`src/rtl/axis_backpressure_sink.sv`:
```
`default_nettype none
// ---------------------------------------------------------------------------
// axis_backpressure_sink: AXI4-Stream sink with programmable back-pressure,
// saturating traffic statistics and a sticky payload-stability checker. Rev 1.0
// ---------------------------------------------------------------------------
module axis_backpressure_sink #(
  parameter int          T_DATA_WIDTH = 64,
  parameter int          T_USER_WIDTH = 4,
  parameter int          CNT_WIDTH    = 32,
  parameter logic [31:0] LFSR_SEED    = 32'hACE12468
) (
  input  logic                      aclk,
  input  logic                      areset_n,
  input  logic [1:0]                cfg_mode,
  input  logic [15:0]               cfg_gap,
  input  logic [15:0]               cfg_rand_min,
  input  logic [15:0]               cfg_rand_max,
  input  logic [7:0]                cfg_stall_pct,
  input  logic                      s_tvalid,
  output logic                      s_tready,
  input  logic [T_DATA_WIDTH-1:0]   s_tdata,
  input  logic [T_DATA_WIDTH/8-1:0] s_tstrb,
  input  logic                      s_tlast,
  input  logic [T_USER_WIDTH-1:0]   s_tuser,
  input  logic                      stat_clear,
  output logic [CNT_WIDTH-1:0]      stat_beats,
  output logic [CNT_WIDTH-1:0]      stat_packets,
  output logic [CNT_WIDTH-1:0]      stat_stall_cycles,
  output logic                      err_stable,
  input  logic                      err_clear
);

  localparam int          STRB_WIDTH    = T_DATA_WIDTH / 8;
  localparam int          PAYLOAD_WIDTH = T_DATA_WIDTH + STRB_WIDTH + 1 + T_USER_WIDTH;
  localparam logic [31:0] LFSR_POLY     = 32'h80200003;
  localparam logic [1:0]  MODE_ALWAYS   = 2'd0;
  localparam logic [1:0]  MODE_STATIC   = 2'd1;
  localparam logic [1:0]  MODE_STALL    = 2'd3;

  typedef enum logic [1:0] {
    READY = 2'd0,
    GAP   = 2'd1,
    STALL = 2'd2
  } state_t;

  state_t      state, state_next;
  logic [15:0] cnt, cnt_next;
  logic        ready;
  logic [31:0] lfsr;
  logic        hs, last_hs;

  logic [16:0] span;
  logic [31:0] prod;
  logic [15:0] rand_off, rand_gap, gap_len;

  assign s_tready = ready;
  assign hs       = s_tvalid & ready;
  assign last_hs  = hs & s_tlast;

  always_ff @(posedge aclk) begin
    if (!areset_n) begin
      lfsr <= LFSR_SEED;
    end else begin
      lfsr <= (lfsr >> 1) ^ (lfsr[0] ? LFSR_POLY : 32'd0);
    end
  end

  // Scale the low LFSR half into [0, span) with a fixed-point multiply.
  always_comb begin
    span     = {1'b0, cfg_rand_max} - {1'b0, cfg_rand_min} + 17'd1;
    prod     = {16'd0, lfsr[15:0]} * {15'd0, span};
    rand_off = 16'(prod >> 16);
    if (cfg_rand_max <= cfg_rand_min) begin
      rand_gap = cfg_rand_min;
    end else begin
      rand_gap = cfg_rand_min + rand_off;
    end
    case (cfg_mode)
      MODE_ALWAYS: gap_len = 16'd0;
      MODE_STATIC: gap_len = cfg_gap;
      default:     gap_len = rand_gap;
    endcase
  end

  always_comb begin
    state_next = state;
    cnt_next   = cnt;
    case (state)
      READY: begin
        if (last_hs) begin
          if (gap_len != 16'd0) begin
            state_next = GAP;
            cnt_next   = gap_len - 16'd1;
          end
        end else if ((cfg_mode == MODE_STALL) && s_tvalid &&
                     (lfsr[23:16] < cfg_stall_pct)) begin
          state_next = STALL;
        end
      end
      GAP: begin
        if (cnt == 16'd0) begin
          state_next = READY;
        end else begin
          cnt_next = cnt - 16'd1;
        end
      end
      STALL:   state_next = READY;
      default: state_next = READY;
    endcase
  end

  // Reset parks the FSM in an expired gap so ready rises on the first active edge.
  always_ff @(posedge aclk) begin
    if (!areset_n) begin
      state <= GAP;
      cnt   <= 16'd0;
      ready <= 1'b0;
    end else begin
      state <= state_next;
      cnt   <= cnt_next;
      ready <= (state_next == READY);
    end
  end

  function automatic logic [CNT_WIDTH-1:0] sat_inc(input logic [CNT_WIDTH-1:0] v,
                                                   input logic                 en);
    return (en && (v != '1)) ? v + CNT_WIDTH'(1) : v;
  endfunction

  always_ff @(posedge aclk) begin
    if (!areset_n || stat_clear) begin
      stat_beats        <= '0;
      stat_packets      <= '0;
      stat_stall_cycles <= '0;
    end else begin
      stat_beats        <= sat_inc(stat_beats, hs);
      stat_packets      <= sat_inc(stat_packets, last_hs);
      stat_stall_cycles <= sat_inc(stat_stall_cycles, s_tvalid & ~ready);
    end
  end

  logic [PAYLOAD_WIDTH-1:0] payload, payload_prev;
  logic                     stalled_prev, stable_err;

  assign payload    = {s_tdata, s_tstrb, s_tlast, s_tuser};
  assign stable_err = stalled_prev & (~s_tvalid | (payload != payload_prev));

  always_ff @(posedge aclk) begin
    if (!areset_n) begin
      stalled_prev <= 1'b0;
      payload_prev <= '0;
      err_stable   <= 1'b0;
    end else begin
      stalled_prev <= s_tvalid & ~ready;
      payload_prev <= payload;
      if (stable_err) begin
        err_stable <= 1'b1;
      end else if (err_clear) begin
        err_stable <= 1'b0;
      end
    end
  end

endmodule
`default_nettype wire

```
`config.mk`:
```
export PLATFORM = ihp-sg13g2
export DESIGN_NAME = axis_backpressure_sink
export DESIGN_NICKNAME = d
export VERILOG_FILES = /design/src/rtl/axis_backpressure_sink.sv
export SDC_FILE = /design/constraint.sdc
export NUM_CORES = 1
export LEC_CHECK = 0
export BUFFER_PORTS_ARGS = -buffer_cell sg13g2_buf_4
export CORE_AREA = 20 20 311 314
export CTS_CLUSTER_DIAMETER = 120
export DETAILED_ROUTE_END_ITERATION = 10
export DIE_AREA = 0 0 331 334
export PLACE_DENSITY = 0.83
export SYNTH_ARGS = -nofsm -noshare
export SYNTH_HDL_FRONTEND = slang
export SYNTH_SLANG_ARGS = --single-unit
```
`constraint.sdc`:
```
create_clock -name aclk -period 7.7 [get_ports aclk]
set_input_delay 0.77 -clock aclk [delete_from_list [all_inputs] [get_ports aclk]]
set_output_delay 0.77 -clock aclk [all_outputs]
set_load 0.05 [all_outputs]
```
Word-level counts from Yosys, hierarchy flattened
Index checks and enable logic that the tools add are counted.

word-level totals
  bits in registers = 226
  input bits = 140
  output and inout bits = 98
  word-level logic and storage cells = 68

operators by class
  $add $sub $neg = 8
  $mul = 1
  magnitude comparators = 2
  equal/unequal tests = 10
  multiplexer cells = 14
  bitwise operators = 8
  reductions and logical operators = 15

operators by type and width
  operator               number
  $add 32x1->32 const B  3
  $ne 32x32->1 const B   3
  $ne 77x77->1           1
  $mux 16                4
  $pmux 16 s2            2
  $mul 16x17->32         1
  $mux 32                1
  $sub 16x1->16 const B  2
  $xor 31x32->32         1
  $add 17x1->17 const B  1
  $sub 16x16->17         1
  $add 16x16->16         1
  $le 16x16->1           1
  $logic_not 16->1       1
  $reduce_bool 16->1     1
  $lt 8x8->1             1
  $mux 2                 4
  $logic_not 2->1        3
  $ne 2x2->1 const B     3
  $logic_and 1x1->1      5
  $and 1x1->1            4
  $eq 2x1->1 const B     2
  $pmux 2 s2             1
  $reduce_and 4->1       1
  other kinds (7)        10

Depth between registers and ports, before layout
Gate-level depths: netlist (run 1).

  word-level depth = 11
  depth in mapped cells = 61
  gate-level depth less buffers = 41

Worst setup path before layout (run 1)
Ideal clock, no wire load.

  path kind = input -> register
  start = in cfg_rand_max[2]
  end = reg cnt[13]
  library setup time = 117 ps
  data arrival time = 6784 ps
  data required time = 7583 ps
  path slack = 799 ps
  stages = 55
  path buffers = 16
  cells stage by stage = buf_8 xnor2_1 buf_4 mux2_1 or3_1 buf_8 a221oi_1 buf_8 or3_1 buf_4 nand2_2 buf_8 nand2_1 xnor2_1 xor2_1 buf_4 mux2_1 buf_2 (+19 left out) a21o_2 a21o_2 buf_8 o21ai_1 a21oi_1 o21ai_1 buf_8 mux2_1 a221oi_1 or3_1 nand3_1 nand3_1 buf_4 a21o_2 buf_8 buf_16 mux2_1 and2_1

on the way
  cells in the longest elaborated chain, start to end = 10
  elaborated cells on any way between the ends = 14
  classes of those cells = add/sub (4); mul (1); order compare (1); eq/ne (1); mux (5); reduce/logical (2)

ends and longest elaborated chain
  item                    line  text
  start: declaration      17    input logic [15:0] cfg_rand_max,
  $sub 16x16->17          70    span = {1'b0, cfg_rand_max} - {1'b0, cfg_rand_min} + 17'd1;
  $add 17x1->17           70
  $mul 16x17->32          71    prod = {16'd0, lfsr[15:0]} * {15'd0, span};
  $add 16x16->16          76    rand_gap = cfg_rand_min + rand_off;
  $mux 16 *               73    if (cfg_rand_max <= cfg_rand_min) begin
  $pmux 16 s2 *           78    case (cfg_mode)
  $sub 16x1->16           93    cnt_next = gap_len - 16'd1;
  $mux 16                 91    if (gap_len != 16'd0) begin
  $mux 16                 90    if (last_hs) begin
  $pmux 16 s2             88    case (state)
  end signal: assignment  120   cnt <= cnt_next;
  end: declaration        47    logic [15:0] cnt, cnt_next;

Mark *: on every way between the ends. The rest lies on a longest branch, timed or not. The select of a mux whose other input is x is not followed.
A chain may end at the register's enable or synchronous reset.

Worst setup path after layout (run 1)
  start = in cfg_rand_min[3]
  end = reg cnt[9]

on the way
  cells in the longest elaborated chain, start to end = 10
  elaborated cells on any way between the ends = 14
  classes of those cells = add/sub (4); mul (1); order compare (1); eq/ne (1); mux (5); reduce/logical (2)

ends and longest elaborated chain
  item                line  text
  start: declaration  16    input logic [15:0] cfg_rand_min,
  $sub 16x16->17      70
  $add 17x1->17       70
  $mul 16x17->32      71
  $add 16x16->16      76
  $mux 16 *           73
  $pmux 16 s2 *       78
  $sub 16x1->16       93
  $mux 16             91
  $mux 16             90
  $pmux 16 s2         88

Marked as above.

==> flow_metrics.env, run 1 <==
export IMPL_period_needed_ps=7500
export IMPL_fin_skew_ps=7.738
export IMPL_metal4WireLength_mm=9.831
export IMPL_grt_max_degree=9
export IMPL_num_vias=31200
export IMPL_clock_latency_ps=260
export IMPL_drt_pass1_iterations=5
export IMPL_fill_cells=4246
export IMPL_crit_slowest_cell="a221oi_1"
export IMPL_drt_total_wl_mm=123.8
export IMPL_cts_hold_buf=0
export IMPL_clock_path_buffers=3
export IMPL_dr_wl_metal3_mm=52.53
export IMPL_cts_tree="done"
export IMPL_detail_route_iter0_violations=2154
export IMPL_worstHoldPathCells=1
export IMPL_clock_sinks=226
export IMPL_finalHoldViolCount=0
export IMPL_rr_worst_depth=47
export IMPL_min_period_over_period=0.9740
export IMPL_yosysWarningCount=1
export IMPL_dieArea_sq_mm=0.1106
export IMPL_path_clk_slew_ps=20
export IMPL_globalRouteTotalUtil=0.1373
export IMPL_gp_congestion=0.5778
export IMPL_drc=0
export IMPL_cpPeakStageDelay_ps=280
export IMPL_max_freq_mhz=133.3
export IMPL_ys_ff_latch=226
export IMPL_avgSynthCellArea_sq_um=12.10
export IMPL_hold_slack_ps=258.0
export IMPL_drive_gt1_frac=0.1034
export IMPL_wl_per_cell_um=25.19
export IMPL_htreeDepth=3
export IMPL_critical_path_required_ps=7820
export IMPL_synth_area_sq_mm=0.05358
export IMPL_initial_core_util=0.6339
export IMPL_seq_area_frac_synth=0.2066
export IMPL_syn_to_final_growth_pct=11.08
export IMPL_cp_arrival_ps=7620
export IMPL_start_kind="input port"
export IMPL_antenna_left=0
export IMPL_slew_viol_final=0
export IMPL_place_ws_ps=-214.1
export IMPL_row_count=77
export IMPL_multi_input_area_sq_mm=0.03659
export IMPL_die_h_um=334
export IMPL_num_antenna_cells=0
export IMPL_grt_overflow=0
export IMPL_critical_path_class="input port to flip-flop"
export IMPL_hp_class="flip-flop to flip-flop"
export IMPL_first_global_vias=28530
export IMPL_fin_nets=5051
export IMPL_synth_flop_cell="dfrbpq_1"
export IMPL_die_w_um=331
export IMPL_dp_hpwl_mm=99.30
export IMPL_root_buffer="buf_16"
export IMPL_cts_buffers=39
export IMPL_wl_metal2_mm=60.90
export IMPL_grt_pass1_wl_mm=184.6
export IMPL_numPortBuffers=237
export IMPL_endpoint_kind="flip-flop"
export IMPL_synthCells=4427
export IMPL_worst_pin_slew_ps=562.8
export IMPL_relSlewSlack=0.7756
export IMPL_antenna_found_initial=0
export IMPL_tap_cells=0
export IMPL_crit_path_max_fanout=7
export IMPL_cap_violations=0
export IMPL_setup_viol=0
export IMPL_rsz0062_at_grt="true"
export IMPL_design_core_area_sq_mm=0.08452
export IMPL_synth_cell_type_count=41
export IMPL_vias_per_cell=6.349
export IMPL_regArea_sq_mm=0.01107
export IMPL_worst_slack_ps=200.2
export IMPL_outcome="complete, no violations"
export IMPL_fanout_violations=0
export IMPL_boundaryPins=238
[layer usage]
| metal | GRT usage | up-vias | share of wire |
|---|---|---|---|
| Metal1 | - | 15650 | - |
| Metal5 | 0.0003433 | - | 0.0041 |
| Metal4 | 0.007001 | 37 | 0.079 |
| Metal2 | 0.3330 | 14070 | 0.49 |
| Metal3 | 0.2196 | 1454 | 0.42 |
[worst max-delay path: cells and delay by family]
family	cells	cell delay [ps]
AO/OA/AOI/OAI	21	2970
XOR/XNOR	7	1060
AND/OR/NAND/NOR	11	1180
buffers and inverters	13	1610
[sequential cells by signal, summed over array words and instances (netlist names)]
signal / cells
payload_prev: 77
s_tready: 1
lfsr: 32
stat_beats: 32
cnt: 16
stalled_prev: 1
stat_stall_cycles: 32
stat_packets: 32
state: 2
err_stable: 1
[synth_stat cells, types with 120 or more instances]
master	number	share of area
nand2_1	470	0.064
nor2_1	430	0.058
xnor2_1	387	0.10
o21ai_1	322	0.055
a21oi_1	309	0.052
buf_1	274	0.037
dfrbpq_1	226	0.21
xor2_1	209	0.057
and2_1	174	0.029
nand3_1	174	0.029
inv_1	143	0.015
nand2b_1	123	0.021
a21o_1	120	0.028
[layout by cell type, fill, tap and decap left out, types with 22 or more instances in the layout]
master / synthesis / final
nor2_1: 430 / 427
and2_1: 174 / 172
nand2_1: 470 / 468
xor2_1: 209 / 209
inv_1: 143 / 143
a21oi_1: 309 / 300
nor2b_1: 94 / 90
buf_1: 274 / 399
dfrbpq_1: 226 / 226
xnor2_1: 387 / 387
nor4_1: 56 / 50
nand3b_1: 29 / 29
buf_16: 3 / 43
mux2_1: 56 / 53
buf_4: 79 / 256
nor3_1: 113 / 107
nand3_1: 174 / 174
and3_1: 35 / 34
nand4_1: 76 / 76
a21o_1: 120 / 116
or2_1: 62 / 60
and4_1: 23 / 22
buf_2: 116 / 69
o21ai_1: 322 / 322
nand2b_1: 123 / 123
a21oi_2: 27 / 36
tiehi: 1 / 226
a22oi_1: 92 / 92
a221oi_1: 72 / 72
[kinds of logic (layout without fill, tap and decap cells)]
kind of cell,count (synthesis),after routing,share of synthesized area
xor+xnor,596,596,0.1615
other cells,1,226,0.0001355
simple gates,1936,1936,0.3155
flops,226,226,0.2066
mux,56,56,0.01896
compound gates,950,950,0.1829
buf+inv,662,924,0.1144
[final cells by class]
class | count | area share
multi-input combinational | 3538 | 0.6148
sequential | 226 | 0.1860
timing repair buffer | 732 | 0.1248
clock buffer | 44 | 0.03317
tie | 226 | 0.02756
inverter | 148 | 0.01369
[timing repair]
action / CTS / global route
setup endpoints to repair: 1 / 18
endpoints found under the hold margin: 0 / 0
setup buffers: 2 / 175
gates resized for setup: 0 / 79
pin swaps: 1 / 146
[metrics by stage]
step,instance area (sq um),setup TNS (ps),std cells,utilization
4_1_cts,57730,0,4739,0.6830
6_report,59520,0,4914,0.7041
5_1_grt,59520,-1076,4914,0.7041
3_5_place_dp,55740,-2187,4693,0.6595
2_1_floorplan,55210,0,4652,-
3_3_place_gp,55740,-66.31,4693,0.6595
[worst paths after layout]
| path | to | slack [ps] | start |
|---|---|---|---|
| setup / recovery | cnt[9] | 200 | cfg_rand_min[3] |
| hold / removal | lfsr[25] | 260 | lfsr[26] |
| setup reg to reg | cnt[9] | 850 | lfsr[2] |
| hold reg to reg | lfsr[25] | 260 | lfsr[26] |
Power of run 1 is not shown: default switching activity piles up to over one toggle a cycle in this logic, so the estimate is an artifact.
==> run 2, diff against run 1 <==
--- a/config.mk
+++ b/config.mk
@@ -10,7 +10,7 @@
 export CTS_CLUSTER_DIAMETER = 120
 export DETAILED_ROUTE_END_ITERATION = 10
 export DIE_AREA = 0 0 331 334
-export PLACE_DENSITY = 0.83
+export PLACE_DENSITY = 0.86
 export SYNTH_ARGS = -nofsm -noshare
 export SYNTH_HDL_FRONTEND = slang
 export SYNTH_SLANG_ARGS = --single-unit
==> run 2 against run 1 <==
Against the previous run: core utilization shrank 0.54 points; first-iteration DRC count grew 22%; sequential cell count is the same; routed wire length grew 1.8%; register-to-register slack lost 50 ps; maximum frequency shrank 1.3%; hold slack gained 4.4 ps; non-clock buffer count shrank 47; cell area shrank 0.76%; cell count shrank 0.92%; global-route usage grew 0.36 points; critical path type unchanged; critical endpoint unchanged.
==> flow_metrics.env, run 2 (synthesis gave the netlist of run 1 again) <==
export IMPL_grt_overflow=0
export IMPL_globalRouteTotalUtil=0.1409
export IMPL_antenna_left=0
export IMPL_largest_register_ffs=77
export IMPL_largest_register="payload_prev"
export IMPL_finalHoldViolCount=0
export IMPL_start_kind="input port"
export IMPL_critPathMostFrequentCell="o21ai_1"
export IMPL_drc=0
export IMPL_cpPeakStageDelay_ps=240
export IMPL_root_buffer="buf_16"
export IMPL_max_freq_mhz=131.6
export IMPL_boundaryPins=238
export IMPL_wl_per_cell_um=25.87
export IMPL_antenna_found_initial=0
export IMPL_syn_to_final_growth_pct=10.23
export IMPL_endpoint_kind="flip-flop"
export IMPL_crit_path_max_fanout=8
export IMPL_gp_congestion=0.5745
export IMPL_clock_sinks=226
export IMPL_fin_skew_ps=20.00
export IMPL_grt_max_degree=9
export IMPL_num_antenna_cells=0
export IMPL_path_clk_slew_ps=20
export IMPL_detail_route_iter0_violations=2619
export IMPL_fanout_violations=0
export IMPL_fin_nets=5005
export IMPL_worst_slack_ps=99.95
export IMPL_dp_hpwl_mm=98.98
export IMPL_drt_total_wl_mm=126.0
export IMPL_outcome="complete, no violations"
export IMPL_initial_core_util=0.6339
export IMPL_vias_per_cell=6.472
export IMPL_die_w_um=331
export IMPL_row_count=77
export IMPL_r2r_slack_ps=800
export IMPL_hp_class="flip-flop to flip-flop"
export IMPL_clock_latency_ps=280
export IMPL_setup_viol=0
export IMPL_final_cell_mix="nand2_1 (469), nor2_1 (426), xnor2_1 (387)"
export IMPL_crit_slowest_cell="o21ai_1"
export IMPL_numPortBuffers=237
export IMPL_cp_arrival_ps=7760
export IMPL_drt_pass1_iterations=6
export IMPL_worst_pin_slew_ps=512.7
export IMPL_final_common_cell="nand2_1"
export IMPL_first_global_vias=28880
export IMPL_cts_tree="done"
export IMPL_fin_util=0.6988
export IMPL_grt_pass1_wl_mm=188.8
export IMPL_critical_path_required_ps=7860
export IMPL_num_vias=31510
export IMPL_die_h_um=334
export IMPL_htreeDepth=3
export IMPL_critical_path_class="input port to flip-flop"
export IMPL_design_core_area_sq_mm=0.08452
export IMPL_cts_hold_buf=0
export IMPL_cap_violations=0
export IMPL_period_needed_ps=7600
export IMPL_drive_gt1_frac=0.09673
export IMPL_fin_setup_tns_ps=0
export IMPL_hold_slack_ps=262.4
export IMPL_min_period_over_period=0.9870
export IMPL_cts_buffers=40
export IMPL_dieArea_sq_mm=0.1106
export IMPL_slew_viol_final=0
export IMPL_relSlewSlack=0.7955
export IMPL_place_ws_ps=-286.4
export IMPL_tap_cells=0
export IMPL_clock_path_buffers=3
## run 2: through the flow
stage / cells / area (sq um)
after floorplan: 4652 / 55210
after global placement: 4676 / 55620
after detailed placement: 4676 / 55620
after CTS: 4724 / 57670
after global routing: 4869 / 59060
final: 4869 / 59060
## run 2: final cells by class
cell class                      instances  area, sq um
Clock buffer                           46         2043
Inverter                              148        814.7
Sequential cell                       226        11070
Tie cell                              226         1640
Multi-Input combinational cell       3538        36570
Fill cell                            4209        25460
Timing Repair Buffer                  685         6924
## run 2: layer usage
layer | vias to the layer above | routed length [um] | global-route usage | share of wire
Metal1 | 15540 | - | - | -
Metal2 | 14260 | 60190 | 0.3393 | 0.48
Metal3 | 1665 | 53140 | 0.2220 | 0.42
Metal4 | 49 | 12360 | 0.01404 | 0.098
Metal5 | - | 290 | 0 | 0.0023
## run 2: worst paths after layout
| kind | to | start | cells past startpoint |
|---|---|---|---|
| setup / recovery | cnt[9] | cfg_rand_min[2] | 51 |
| hold / removal | lfsr[24] | lfsr[25] | 1 |
| setup reg to reg | cnt[9] | lfsr[2] | 47 |
| hold reg to reg | lfsr[24] | lfsr[25] | 1 |
## run 2: critical path, delay by kind of cell
| kind | cells | cell delay (ps) |
|---|---|---|
| and+or+nand+nor | 15 | 1890 |
| AOI/OAI and AO/OA | 21 | 2940 |
| buffers and inverters | 10 | 1340 |
| muxes | 1 | 200 |
| xor gates and xnor gates | 4 | 580 |
## run 2: timing repair
item	4_1_cts	5_1_grt
setup buffers	2	145
pin swaps	1	119
setup endpoints to repair	5	18
resized for setup	0	47
hold endpoints to repair	0	0
Power of run 2 is left out for the same reason.
==> run 3, diff against run 2 <==
==> config.mk (replaced) <==
export PLATFORM = ihp-sg13g2
export DESIGN_NAME = axis_backpressure_sink
export DESIGN_NICKNAME = d
export VERILOG_FILES = /design/src/rtl/axis_backpressure_sink.sv
export SDC_FILE = /design/constraint.sdc
export NUM_CORES = 1
export LEC_CHECK = 0
export CELL_PAD_IN_SITES_DETAIL_PLACEMENT = 0
export CELL_PAD_IN_SITES_GLOBAL_PLACEMENT = 1
export CORE_AREA = 20 20 346 349
export CTS_CLUSTER_DIAMETER = 120
export DETAILED_ROUTE_END_ITERATION = 10
export DIE_AREA = 0 0 366 369
export DONT_BUFFER_PORTS = 1
export PLACE_DENSITY = 0.86
export REMOVE_ABC_BUFFERS = 1
export SYNTH_ARGS = -nofsm -noshare
export SYNTH_HDL_FRONTEND = slang
export SYNTH_SLANG_ARGS = --single-unit
==> run 3 against run 2 <==
Against the previous run: first-iteration DRC count is 31% lower; die area up 22%; hold slack got worse by 3.3 ps; non-clock buffer count down 309; sequential share of layout area up 1.4 points.
==> flow_metrics.env, run 3 (synthesis gave the netlist of run 1 again) <==
export IMPL_outcome="complete, no violations"
export IMPL_dp_hpwl_mm=102.6
export IMPL_path_clk_slew_ps=30
export IMPL_crit_path_max_fanout=8
export IMPL_final_cell_mix="nand2_1 (470), nor2_1 (429), xnor2_1 (387)"
export IMPL_cts_tree="done"
export IMPL_cts_buffers=39
export IMPL_die_h_um=369
export IMPL_worst_pin_slew_ps=547.3
export IMPL_cts_hold_buf=0
export IMPL_critical_path_required_ps=7850
export IMPL_cap_violations=0
export IMPL_grt_max_degree=96
export IMPL_drt_total_wl_mm=125.1
export IMPL_endpoint_kind="flip-flop"
export IMPL_boundaryPins=238
export IMPL_drt_pass1_iterations=5
export IMPL_min_period_over_period=0.9575
export IMPL_final_common_cell="nand2_1"
export IMPL_period_needed_ps=7373
export IMPL_dieArea_sq_mm=0.1351
export IMPL_syn_to_final_growth_pct=2.668
export IMPL_first_global_vias=27340
export IMPL_max_freq_mhz=135.6
export IMPL_globalRouteTotalUtil=0.1151
export IMPL_root_buffer="buf_16"
export IMPL_start_kind="input port"
export IMPL_detail_route_iter0_violations=1816
export IMPL_grt_pass1_wl_mm=185.9
export IMPL_row_count=86
export IMPL_cpPeakStageDelay_ps=250
export IMPL_clock_sinks=226
export IMPL_design_core_area_sq_mm=0.1058
export IMPL_largest_register_ffs=77
export IMPL_grt_overflow=0
export IMPL_setup_viol=0
export IMPL_drive_gt1_frac=0.05111
export IMPL_fanout_violations=0
export IMPL_tap_cells=0
export IMPL_fin_skew_ps=14.86
export IMPL_htreeDepth=3
export IMPL_hold_slack_ps=259.1
export IMPL_clock_path_buffers=3
export IMPL_vias_per_cell=6.433
export IMPL_drc=0
export IMPL_critical_path_class="input port to flip-flop"
export IMPL_fin_nets=4695
export IMPL_finalHoldViolCount=0
export IMPL_initial_core_util=0.5065
export IMPL_cp_arrival_ps=7530
export IMPL_largest_register="payload_prev"
export IMPL_antenna_left=0
export IMPL_crit_slowest_cell="a221oi_1"
export IMPL_hp_class="flip-flop to flip-flop"
export IMPL_critPathMostFrequentCell="o21ai_1"
export IMPL_slew_viol_final=0
export IMPL_wl_per_cell_um=27.44
export IMPL_gp_congestion=0.5404
export IMPL_clock_latency_ps=290
export IMPL_relSlewSlack=0.7817
export IMPL_numPortBuffers=0
export IMPL_num_vias=29330
export IMPL_antenna_found_initial=0
export IMPL_die_w_um=366
export IMPL_num_antenna_cells=0
[run 3: worst max-delay path: cells and delay by family]
kind / cells / cell delay, ps
and+or+nand+nor: 15 / 1860
muxes: 1 / 200
xor gates and xnor gates: 4 / 580
buffers and inverters: 12 / 1560
AOI/OAI and AO/OA: 19 / 2530
[run 3: routing by layer]
metal	part of all wire	vias to the layer above	global-route usage	routed length [um]
Metal5	0.0046	-	0.0004566	570
Metal4	0.052	59	0.003805	6567
Metal3	0.46	950	0.1977	58010
Metal2	0.48	13400	0.2640	59950
Metal1	-	14920	-	-
[run 3: final cells by class]
type	instances	area, sq um
clock buffer	43	1929
clock inverter	2	18.14
fill	6378	50780
inverter	148	814.7
multi-input combinational	3538	36440
sequential	226	11070
tie	226	1640
timing repair buffer	376	3094
[run 3: what timing repair did]
| item | CTS | global route |
|---|---|---|
| gates resized for setup | 0 | 24 |
| setup buffers | 0 | 147 |
| setup endpoints to repair | 0 | 18 |
[run 3: worst paths after layout]
path,startpoint,to,slack [ps],cells after the start
hold / removal,lfsr[31],lfsr[30],260,1
setup / recovery,cfg_rand_max[2],cnt[0],330,51
hold reg to reg,lfsr[31],lfsr[30],260,1
setup reg to reg,lfsr[4],cnt[0],940,44
[run 3: metrics by stage]
| step | cells | setup slack, ps | util | setup TNS [ps] | area (sq um) |
|---|---|---|---|---|---|
| floorplan | 4138 | -339.2 | - | -3929 | 49900 |
| global placement | 4367 | -230.2 | 0.4881 | -2675 | 51640 |
| detailed placement | 4367 | -281.2 | 0.4881 | -3519 | 51640 |
| CTS | 4412 | 5.187 | 0.5065 | 0 | 53580 |
| global route | 4559 | -49.25 | 0.5200 | -248.9 | 55010 |
| finish | 4559 | 327.4 | 0.5200 | 0 | 55010 |
Power of run 3 is left out for the same reason.
